<file path="src/rtl/bpred_pkg.sv">
// Shared types and constants for branch prediction resolution.
// The prediction record is sized by PC_W_DEF. A bpred_resolve instance
// whose PC_W differs from PC_W_DEF would need a matching pred_t.
package bpred_pkg;

  localparam int PC_W_DEF    = 32;
  localparam int TAG_W_DEF   = 20;
  localparam int INSTR_BYTES = 4;

  // One fetch-time prediction carried down the pipeline.
  typedef struct packed {
    logic                taken;
    logic [PC_W_DEF-1:0] target;
  } pred_t;

endpackage

</file>
<file path="src/rtl/bpred_stage_reg.sv">
// One pipeline register for a prediction record.
// On each clock edge the first matching case applies:
//   rst    -> clear
//   flush  -> clear (flush wins over stall)
//   stall  -> hold
//   else   -> load d
module bpred_stage_reg
  import bpred_pkg::*;
(
  input  logic  clk,
  input  logic  rst,
  input  logic  flush,
  input  logic  stall,
  input  pred_t d,
  output pred_t q
);

  // Clear on reset or flush, hold on stall, otherwise advance.
  always_ff @(posedge clk) begin
    if (rst) begin
      q <= '0;
    end else if (flush) begin
      q <= '0;
    end else if (!stall) begin
      q <= d;
    end
  end

endmodule

</file>
<file path="src/rtl/bpred_resolve.sv">
// Execute-stage branch prediction resolution.
// Carries each BTB prediction through the D and E registers, compares it in
// E against the actual outcome, raises a redirect on mispredict, and emits
// a BTB write for every taken control transfer.
// Optional macro BPRED_PERF_EN adds saturating control-transfer and
// mispredict counters as extra outputs.
module bpred_resolve
  import bpred_pkg::*;
#(
  parameter int PC_W  = PC_W_DEF,
  parameter int TAG_W = TAG_W_DEF
) (
  input  logic             clk,
  input  logic             rst,
  input  logic             stall_D,
  input  logic             stall_E,
  input  logic             flush_D,
  input  logic             flush_E,
  input  logic             btb_hit_F,
  input  logic [PC_W-1:0]  btb_target_F,
  input  logic             branch_E,
  input  logic             jump_E,
  input  logic             taken_E,
  input  logic [PC_W-1:0]  pc_E,
  input  logic [PC_W-1:0]  pc_target_E,
  output logic             redirect_E,
  output logic [PC_W-1:0]  redirect_pc,
  output logic             btb_wr_en,
  output logic [TAG_W-1:0] btb_wr_tag,
  output logic [PC_W-1:0]  btb_wr_target
`ifdef BPRED_PERF_EN
  ,
  output logic [31:0]      perf_ctrl_cnt,
  output logic [31:0]      perf_mispred_cnt
`endif
);

  pred_t pred_f;
  pred_t pred_d;
  pred_t pred_e;

  logic            actual_taken;
  logic            mis_taken;
  logic            mis_not;
  logic            resolve_ok;
  logic [PC_W-1:0] pc_seq;

  assign pred_f = '{taken: btb_hit_F, target: btb_target_F};

  bpred_stage_reg u_stage_d (
    .clk   (clk),
    .rst   (rst),
    .flush (flush_D),
    .stall (stall_D),
    .d     (pred_f),
    .q     (pred_d)
  );

  bpred_stage_reg u_stage_e (
    .clk   (clk),
    .rst   (rst),
    .flush (flush_E),
    .stall (stall_E),
    .d     (pred_d),
    .q     (pred_e)
  );

  // Sequential PC wraps naturally at the PC width.
  assign pc_seq = pc_E + PC_W'(INSTR_BYTES);

  // Resolve the E-stage instruction against its prediction. A stalled or
  // flushed E slot issues nothing, so each instruction resolves exactly once.
  always_comb begin
    actual_taken  = jump_E | (branch_E & taken_E);
    mis_taken     = actual_taken & (!pred_e.taken || (pred_e.target != pc_target_E));
    mis_not       = pred_e.taken & !actual_taken;
    resolve_ok    = !flush_E & !stall_E;
    redirect_E    = (mis_taken | mis_not) & resolve_ok;
    btb_wr_en     = actual_taken & resolve_ok;
    redirect_pc   = '0;
    btb_wr_tag    = '0;
    btb_wr_target = '0;
    if (redirect_E) begin
      redirect_pc = mis_taken ? pc_target_E : pc_seq;
    end
    if (btb_wr_en) begin
      btb_wr_tag    = pc_E[TAG_W-1:0];
      btb_wr_target = pc_target_E;
    end
  end

`ifdef BPRED_PERF_EN
  logic ctrl_inc;

  // A resolved not-taken branch counts as a control transfer even though
  // it writes nothing to the BTB.
  assign ctrl_inc = btb_wr_en | (branch_E & !taken_E & resolve_ok);

  // Saturating event counters, cleared by reset.
  always_ff @(posedge clk) begin
    if (rst) begin
      perf_ctrl_cnt    <= '0;
      perf_mispred_cnt <= '0;
    end else begin
      if (ctrl_inc && (perf_ctrl_cnt != 32'hFFFF_FFFF)) begin
        perf_ctrl_cnt <= perf_ctrl_cnt + 32'd1;
      end
      if (redirect_E && (perf_mispred_cnt != 32'hFFFF_FFFF)) begin
        perf_mispred_cnt <= perf_mispred_cnt + 32'd1;
      end
    end
  end
`endif

endmodule

</file>
<file path="config.mk">
export PLATFORM = ihp-sg13g2
export DESIGN_NAME = bpred_resolve
export DESIGN_NICKNAME = d
export VERILOG_FILES = /design/src/rtl/bpred_pkg.sv /design/src/rtl/bpred_stage_reg.sv /design/src/rtl/bpred_resolve.sv
export SDC_FILE = /design/constraint.sdc
export NUM_CORES = 1
export LEC_CHECK = 0
export BUFFER_PORTS_ARGS = -buffer_cell sg13g2_buf_2
export CAP_MARGIN = 20
export CORE_MARGIN = 24
export CORE_UTILIZATION = 40
export CTS_CLUSTER_DIAMETER = 100
export DETAILED_ROUTE_END_ITERATION = 16
export PLACE_DENSITY = 0.74
export SETUP_SLACK_MARGIN = 0.15
export SLEW_MARGIN = 5
export SYNTH_ARGS = -nofsm -noshare
export SYNTH_HDL_FRONTEND = slang
export SYNTH_SLANG_ARGS = --single-unit
</file>
<file path="constraint.sdc">
create_clock -name clk -period 3.75 [get_ports clk]
set_input_delay 0.1875 -clock clk [delete_from_list [all_inputs] [get_ports clk]]
set_output_delay 0.1875 -clock clk [all_outputs]
set_load 0.005 [all_outputs]
</file>
# Word level (Yosys, flattened, before mapping)
# Index checks and enable logic that the tools add are counted.
# Widths: inputs -> output; s select.
# op_classes
n_bitwise	8
n_reduce_logical	7
mux	4
eq_ne	1
addsub	1
# op_table
operator	count
$mux 32	3
$add 32x3->32 const B	1
$ne 32x32->1	1
$mux 20	1
$and 1x1->1	6
$logic_not 1->1	4
$reduce_or 2->1	2
$or 1x1->1	2
$logic_or 1x1->1	1
# word_totals
word_cells	25
register_bits	66
inputBits	106
out_inout_bits	86

# Depth between registers and ports, before layout
# Gate-level depths: netlist (run 1).
# logic_depth
word_depth	7
depth_mapped	8
mapped_depth_nobuf	5

# Hierarchy
# From an unflattened synthesis (run 1), not the netlist that was laid out.
# unflattened
hier_cells	610
area_unflattened_um2	8950.4
# modules_own_cells
module	area_each_um2	instances	seq_area_each_um2	cells_per_inst
bpred_stage_reg	2903.0	2	1616.6	145
bpred_resolve	3144.4	1	0.0	320

# Worst setup path before layout (run 1)
# Ideal clock, no wire load.
# synth_timing
kind	input -> output
start	in pc_target_E[18]
end	out redirect_pc[22]
required_ns	3.562
path_slack_ns	2.413
stages	6
path_buffers	1
arrival_time_ns	1.150
path_cell_list	xor2_1 > nor4_1 > nand4_1 > nor4_2 > buf_8 > o21ai_1
# synth_between
elab_chain_cells	6
elab_cells_between_ends	7
cone_classes	1 x eq/ne; 2 x mux; 3 x bitwise; 1 x reduce/logical
# synth_lines
element	line_no	rtl
from (decl)	bpred_resolve.sv:25	input logic [PC_W-1:0] pc_target_E,
$ne 32x32->1 (*)	bpred_resolve.sv:75	mis_taken = actual_taken & (!pred_e.taken || (pred_e.target != pc_target_E));
$logic_or 1x1->1 (*)	bpred_resolve.sv:75	
$and 1x1->1 (*)	bpred_resolve.sv:75	
$or 1x1->1	bpred_resolve.sv:78	redirect_E = (mis_taken | mis_not) & resolve_ok;
$and 1x1->1	bpred_resolve.sv:78	
$mux 32 (*)	bpred_resolve.sv:83	if (redirect_E) begin
to (decl)	bpred_resolve.sv:27	output logic [PC_W-1:0] redirect_pc,
# Mark *: on every way between the ends. The rest lies on a longest branch, timed or not.

# Worst setup path after layout (run 1)
# layout_timing
start	reg u_stage_e.q[18] (netlist bit)
end	out redirect_pc[13]
# layout_between
elab_chain_cells	6
elab_cells_between_ends	7
cone_classes	1 x eq/ne; 2 x mux; 3 x bitwise; 1 x reduce/logical
# layout_lines
element	line_no	rtl
from (decl)	bpred_stage_reg.sv:15	output pred_t q
from (signal assigned)	bpred_stage_reg.sv:21	q <= '0;
from (signal assigned)	bpred_stage_reg.sv:23	q <= '0;
from (signal assigned)	bpred_stage_reg.sv:25	q <= d;
$ne 32x32->1 (*)	bpred_resolve.sv:75	
$logic_or 1x1->1 (*)	bpred_resolve.sv:75	
$and 1x1->1 (*)	bpred_resolve.sv:75	
$or 1x1->1	bpred_resolve.sv:78	
$and 1x1->1	bpred_resolve.sv:78	
$mux 32 (*)	bpred_resolve.sv:83	
# Marks and branches as above.

==> results.ini, run 1 <==
[critical_path]
path_cells=xor2_1 > nor4_1 > nand4_1 > nor4_2 > buf_1 > buf_1 > o21ai_1 > buf_2
start_kind=flop
crit_top_cell=buf_1
path_buf_inv=3
cp.required_ns=3.56
cp.arrival_ns=2.06
reg2reg_slack_ns=3.26
critPathTopFamily=simple AND/OR/NAND/NOR gates
worstSetupPathType=flop to primary output
crit_fanout=8
cpMaxStageDelayCell=nor4_2
end_kind=primary output
timing.critical_path.slowest_cell_delay_ns=0.40

[drt]
drt_wl_total_mm=22.6
metal2_length_mm=11.3
ant_nets=0
highest_layer=Metal5
drc_errors=0
wl_per_cell_um=24.9
metal4_length_um=818
first_pass_iters=4
num_vias=4813
vias_per_cell=5.28
drt_iter0_markers=241
wl_metal3_mm=10.5

[layout]
fin_util_pct=55.9
antennaDiodeCount=0
nets=1005
syn_to_final_growth_pct=35.4
n_fill_cell=1179
layout_commonest_cell=buf_2
fin_cells=911
most-common-layout-cells=191 x buf_2, 131 x nand2_1, 75 x nand2b_1
drive_above_1_share_pct=23.2

[synthesis]
ys_seq_area_share_pct=38.8
synth.largest_area_cell=dfrbpq_1
synth.avg_cell_area_um2=13.3
synth_seq_cells=66
netlist_area_mm2=0.00832
ys.flop_type=dfrbpq_1
synthTopCellsByArea=dfrbpq_1 39%, nand2_1 11%, nand2b_1 8.2%
yosysWarningCount=1
postSynthCellCount=625
yosysUniqueCellTypes=27
synth_top_cell_area_share_pct=38.8

[floorplan]
rows=37
fp.dieArea_mm2=0.0370
fp.dieH_um=192
tap_cells=0
chipWidth_um=192
io_pins=192
start_util_pct=41.3
core_area_mm2=0.0201

[timing]
drv_fanout=1
finalMaxSlewViolations=0
rsz0062_at_grt=false
min_period_over_period_pct=59.9
skew_ns=0.00505
setup_violations=0
hold_viol=0
fin_crit_ns=2.25
worst_pin_slew_ns=0.482
finalSetupTns_ns=0
slew-limit-headroom_pct=80.8
max_freq_ghz=0.445

[clock_tree]
root_buffer=buf_8
holdBufCountCts=0
clkTransAtPathRegs_ns=0.03
postCtsSetupRepairBufs=0
clk_path_buf_depth=2
cts_tree=built
cts_resized=0
clock_latency_ns=0.29
cts.sinks=66
htree_levels=4
numCtsBuffers=17

[grt]
grt_remaining_overflow=0
antenna_found_initial=0
grt_first_pass_wirelength_mm=32.9
grt_pass1_vias=4969
grt_use_total_pct=8.01
grt_max_degree=17

[power_and_ir_drop]
p_clk_share_pct=43.9
internal-power_w=0.00170
power_switching_w=0.000352
swShare_pct=17.1
vdd_drop_max_mv=1.70
finalPower_w=0.00206
pwr-share-seq_pct=47.4
power_density_mw_per_mm2=182
power_leakage_nw=613
power_frac_comb_pct=8.7

[placed_design]
gp_congestion=0.628
dpl.cell_count=880
io_buffers=191
dpl.hpwl_mm=19.3

[status]
violations=fanout limit
run_status=finished with violations

[min_path]
hp-class=input port to flop

[job]
maxCapViolations=0

-- cells in the mapped netlist (all sizes together), types with 3 or more instances --
master	number
nand2b	75
nor4	24
dfrbpq	66
and4	3
nand2	131
mux2	10
o21ai	41
nor2	5
or4	3
a21oi	75
inv	46
xor2	28
nor3	8
xnor2	14
nand3	8
buf	49
and2	22
nand4	8
or2	4
-- worst reg2reg max path, stage by stage, from the launching register on --
cell      delay, ns
dfrbpq_1       0.19
nand2b_1       0.08
a21oi_1        0.09
-- worst paths after layout --
kind                   start         endpoint  depth (start not counted)
max          u_stage_e.q[18]  redirect_pc[13]                          8
min          btb_target_F[5]   u_stage_d.q[5]                          3
max reg2reg  u_stage_d.q[28]  u_stage_e.q[28]                          2
min reg2reg  u_stage_d.q[27]  u_stage_d.q[27]                          2
-- final cells by class --
cell class / count / area (µm²) / share of cell area [%]
Clock inverter: 14 / 76.2 / 0.676
Multi-Input combinational cell: 463 / 4400 / 39.0
Timing Repair Buffer: 239 / 2080 / 18.5
Inverter: 46 / 250 / 2.22
Clock buffer: 17 / 749 / 6.65
Sequential cell: 66 / 3230 / 28.7
Tie cell: 66 / 479 / 4.25
-- metrics by stage --
stage | instance area, µm² | hold slack (ns) | setup slack [ns]
CTS | 11300 | 0.0511 | 1.45
global placement | 10400 | 0.289 | 1.77
finish | 11300 | 0.0748 | 1.50
detailed placement | 10400 | 0.291 | 1.71
floorplan | 8790 | 0.271 | 2.41
global route | 11300 | 0.0517 | 1.29
-- routing by layer --
metal	global-route usage, %	vias up
Metal2	19.3	2152
Metal5	0	-
Metal1	-	2571
Metal3	13.0	88
Metal4	0.511	2
-- power groups by stage --
stage                     clock network [W]  logic [W]  registers (W)
after global routing               0.000945   0.000198       0.000975
after global placement                    0   0.000175       0.000983
final                              0.000901   0.000179       0.000975
after detailed placement                  0   0.000177       0.000983
after floorplan                           0  0.0000881       0.000981
after CTS                          0.000914   0.000178       0.000975
-- registers in the layout, indices dropped and copies added (netlist names) --
register     count
u_stage_d.q     33
u_stage_e.q     33
-- logic make-up after synthesis --
group	Yosys count	share of synthesized area, %
AO/OA/AOI/OAI	117	12.9
XOR/XNOR	42	7.33
buffers and inverters	95	8.22
flip-flops	66	38.8
multiplexers	10	2.18
other	1	0.0872
AND/OR/NAND/NOR	294	30.5
Power figures use the tool's default switching activity.
==> inputs of run 2 (changes only) <==
PLACE_DENSITY = 0.77   (was 0.74)
clock period = 1.97 ns   (was 3.75 ns; I/O delays follow)
==> run 2 against run 1 <==
Compared with the run above: the flow still finishes with violations (fanout limit); final area rose by 5.5%; critical endpoint is now redirect_pc[7]; die area did not move; count of clock-buffer cells in the layout did not move; register-to-register slack got worse by 1.8 ns; critical path depth did not move; sequential power rose by 91%; sequential cell count did not move; first-iteration DRC count fell by 3.7%; worst hold slack got worse by 0.060 ns; wire length rose by 1.8%.
==> results.ini, run 2 (synthesized netlist as in run 1, its figures left out) <==
[status]
run_status=finished with violations
violations=fanout limit

[drt]
vias_per_cell=5.23
drc_errors=0
ant_nets=0
drt_iter0_markers=232
num_vias=4976
drt_wl_total_mm=23.1
first_pass_iters=4
wl_per_cell_um=24.2

[clock_tree]
clk_path_buf_depth=2
root_buffer=buf_8
cts_tree=built
numCtsBuffers=17
cts.sinks=66
clkTransAtPathRegs_ns=0.03
htree_levels=4
clock_latency_ns=0.29

[placed_design]
io_buffers=191
gp_congestion=0.644
dpl.hpwl_mm=19.4

[layout]
nets=1046
top_regs=u_stage_d.q (33), u_stage_e.q (33)
drive_above_1_share_pct=23.0
n_fill_cell=1139
syn_to_final_growth_pct=42.8
most-common-layout-cells=196 x buf_2, 131 x nand2_1, 75 x nand2b_1
antennaDiodeCount=0
layout_commonest_cell=buf_2

[power_and_ir_drop]
power_leakage_nw=585
power_density_mw_per_mm2=332
finalPower_w=0.00395
vdd_drop_max_mv=9.11

[timing]
drv_fanout=1
hold_viol=0
worst_pin_slew_ns=0.389
rsz0062_at_grt=false
min_period_over_period_pct=86.1
setup_violations=0
skew_ns=0.00351
finalSetupTns_ns=0
finalMaxSlewViolations=0
slew-limit-headroom_pct=84.5
max_freq_ghz=0.590
fin_crit_ns=1.70

[min_path]
whs_endpoint=u_stage_d.q[28]
hp-class=input port to flop
min-delay-start=btb_target_F[28]
whs_path_depth=3

[floorplan]
chipWidth_um=192
fp.dieH_um=192
start_util_pct=41.3
fp.dieArea_mm2=0.0370
io_pins=192
rows=37
tap_cells=0
core_area_mm2=0.0201

[critical_path]
reg2reg_slack_ns=1.48
r2r-end=u_stage_e.q[14]
start_kind=flop
end_kind=primary output
worstSetupPathType=flop to primary output
ff2ff_path_depth=2
cp.required_ns=1.87
worstReg2RegStart=u_stage_d.q[14]
crit_fanout=8
cp.arrival_ns=1.60

[grt]
grt_use_total_pct=8.13
antenna_found_initial=0
grt_max_degree=17
grt_pass1_vias=5165
grt_remaining_overflow=0
grt_first_pass_wirelength_mm=33.7

[job]
maxCapViolations=0

-- run 2: worst max path at each step --
stage,to,slack [ns],from
floorplan,redirect_pc[22],0.72,u_stage_e.q[18]
global placement,redirect_pc[7],0.39,u_stage_e.q[18]
detailed placement,redirect_pc[7],0.36,u_stage_e.q[18]
CTS,redirect_pc[7],0.12,u_stage_e.q[2]
global route,redirect_pc[7],0.15,u_stage_e.q[6]
finish,redirect_pc[7],0.27,u_stage_e.q[18]
-- run 2: cell type report --
cell class	count	area, µm²	area share (%)
Tie cell	66	479	4.03
Sequential cell	66	3230	27.2
Clock buffer	17	749	6.31
Multi-Input combinational cell	463	4420	37.2
Clock inverter	14	76.2	0.641
Inverter	46	250	2.11
Timing Repair Buffer	280	2680	22.5
-- run 2: what timing repair did --
action,CTS,global route
hold buffers,30,1
hold endpoints to repair,30,1
setup buffers,0,5
pin swaps,0,3
resized for setup,3,4
setup endpoints to repair,15,25
-- run 2: worst max-delay path: stages (launching register included) --
cell and delay, ns:
dfrbpq_1 0.18, xor2_1 0.12, nor4_2 0.20, nand4_1 0.17
nor4_2 0.17, buf_4 0.16, buf_2 0.14, o21ai_1 0.09
buf_2 0.09
-- run 2: per-stage QoR --
step | cell area [µm²] | std cells | hold slack [ns] | utilization, % | setup WS (ns)
CTS | 11800 | 946 | 0.00225 | 58.6 | 0.116
global route | 11900 | 952 | 0.0171 | 59.0 | 0.154
floorplan | 8790 | 690 | 0.211 | - | 0.725
detailed placement | 10500 | 885 | 0.283 | 52.0 | 0.356
global placement | 10500 | 885 | 0.280 | 52.0 | 0.388
finish | 11900 | 952 | 0.0145 | 59.0 | 0.274
-- run 2: layer usage --
layer   wire length [µm]  up-vias  GRT usage [%]
Metal5                 0        -              0
Metal4               460        0          0.109
Metal3             10700       78           13.4
Metal2             11900     2240           19.7
Metal1                 -     2658              -
-- run 2: where the power goes --
| part | switching [W] | internal [W] | total [W] |
|---|---|---|---|
| clock | 0.000474 | 0.00123 | 0.00171 |
| sequential | 0.00000946 | 0.00185 | 0.00186 |
| combinational | 0.000190 | 0.000195 | 0.000385 |
| total | 0.000673 | 0.00327 | 0.00395 |
==> inputs of run 3 (changes only) <==
PLACE_DENSITY = 0.74   (was 0.77)
REMOVE_ABC_BUFFERS = 1   (was unset)
clock period = 2.1 ns   (was 1.97 ns; I/O delays follow)
==> run 3 against run 2 <==
Compared with the run above: the flow still finishes with violations (fanout limit); clock skew is 0.0010 ns lower; register-to-register slack better by 0.14 ns; count of clock-buffer cells in the layout stayed put; utilization is 0.090 points lower; sequential power is 6% lower; die area stayed put; worst hold slack worse by 0.0011 ns; cell count is 0.74% lower; largest cell class unchanged.
==> results.ini, run 3 (synthesized netlist as in run 1, its figures left out) <==
[status]
run_status=finished with violations
violations=fanout limit

[timing]
finalSetupTns_ns=0
min_period_over_period_pct=87.7
fin_crit_ns=1.84
skew_ns=0.00252
rsz0062_at_grt=false
setup_violations=0
hold_viol=0
finalMaxSlewViolations=0
worst_pin_slew_ns=0.366
slew-limit-headroom_pct=85.4
max_freq_ghz=0.543
drv_fanout=1

[placed_design]
io_buffers=191
dpl.hpwl_mm=20.0
gp_congestion=0.604
dpl_cell_area_mm2=0.0104

[drt]
ant_nets=0
metal4_length_um=419
drt_wl_total_mm=24.0
drc_errors=0
vias_per_cell=5.19
drt_iter0_markers=265
wl_metal3_mm=10.6
first_pass_iters=4
wl_per_cell_um=25.4
num_vias=4907
metal2_length_mm=12.9

[grt]
grt_use_total_pct=8.66
antenna_found_initial=0
grt_remaining_overflow=0
grt_first_pass_wirelength_mm=35.3
grt_max_degree=17
grt_pass1_vias=5162

[critical_path]
cp.required_ns=2.00
path_cells=xor2_1 > nor4_2 > nand4_1 > nor4_2 > buf_2 > buf_4 > buf_4 > o21ai_1 > buf_2
cpMaxStageDelayCell=nor4_2
critPathTopFamily=simple AND/OR/NAND/NOR gates
end_kind=primary output
start_kind=flop
worstSetupPathType=flop to primary output
cp.arrival_ns=1.74
crit_fanout=8
timing.critical_path.slowest_cell_delay_ns=0.24
path_buf_inv=4

[floorplan]
start_util_pct=41.3
core_area_mm2=0.0201
chipWidth_um=192
rows=37
io_pins=192
fp.dieH_um=192
fp.dieArea_mm2=0.0370
tap_cells=0

[power_and_ir_drop]
vdd_drop_max_mv=10.2
power_density_mw_per_mm2=315
power_leakage_nw=583

[layout]
regArea_mm2=0.00323
fin_util_pct=58.9
layout_commonest_cell=buf_2
nets=1039
antennaDiodeCount=0
most-common-layout-cells=195 x buf_2, 131 x nand2_1, 75 x nand2b_1
multi_input_area_mm2=0.00443
n_fill_cell=1160
final_area_mm2=0.0119
top_regs=u_stage_d.q (33), u_stage_e.q (33)
drive_above_1_share_pct=23.4
syn_to_final_growth_pct=42.6

[clock_tree]
cts_tree=built
clk_path_buf_depth=2
clock_latency_ns=0.29
numCtsBuffers=17
root_buffer=buf_8
clkTransAtPathRegs_ns=0.03
htree_levels=4
cts.sinks=66

[job]
maxCapViolations=0

[min_path]
hp-class=input port to flop

[run 3: cell count changes in the layout (fill, tap and decap cells not counted)]
cell | previous run | this run
nor4_1 | 20 | 19
dlygate4sd3_1 | 31 | 32
buf_4 | 1 | 3
nor4_2 | 4 | 5
buf_1 | 52 | 43
buf_2 | 196 | 195
[run 3: power by group]
group          internal, W  switching (W)
sequential         0.00173     0.00000808
combinational     0.000183       0.000177
clock              0.00116       0.000483
total              0.00307       0.000668
[run 3: per-layer routing]
layer,part of all wire (%),GRT usage [%]
Metal5,0,0
Metal2,54,21.5
Metal4,1.7,0
Metal3,44,13.9
[run 3: worst register-to-register path: stages (launching register included)]
cell and delay, ns:
dfrbpq_1 0.21, nand2_1 0.08, a21oi_1 0.07
[run 3: cell type report]
cell class / instances / area share (%)
inverter: 46 / 2.11
timing repair buffer: 273 / 22.3
clock inverter: 14 / 0.642
tie: 66 / 4.04
sequential: 66 / 27.2
clock buffer: 17 / 6.31
multi-input combinational: 463 / 37.3
[run 3: repair_timing]
action | 4_1_cts | 5_1_grt
pin swaps | 1 | 3
resized for setup | 4 | 5
gates cloned | 0 | 0
endpoints found under the setup margin | 30 | 23
hold buffers | 31 | 1
hold endpoints to repair | 31 | 1
setup buffers | 1 | 1
[run 3: through the flow]
stage / hold WS (ns) / worst slack [ns] / total power [W] / std cells
floorplan: 0.211 / 0.421 / 0.00188 / 641
global placement: 0.287 / 0.329 / 0.00207 / 880
detailed placement: 0.286 / 0.273 / 0.00207 / 880
CTS: 0.000564 / 0.166 / 0.00376 / 943
global route: 0.0120 / 0.152 / 0.00385 / 945
finish: 0.0135 / 0.258 / 0.00374 / 945
[run 3: worst paths after layout]
check | startpoint | endpoint | depth (start not counted) | slack (ns)
hold / removal | btb_hit_F | u_stage_d.q[32] | 3 | 0.01
setup / recovery | u_stage_e.q[24] | redirect_pc[7] | 9 | 0.26
setup reg to reg | u_stage_e.q[21] | u_stage_e.q[21] | 2 | 1.62
hold reg to reg | u_stage_d.q[21] | u_stage_d.q[21] | 2 | 0.30
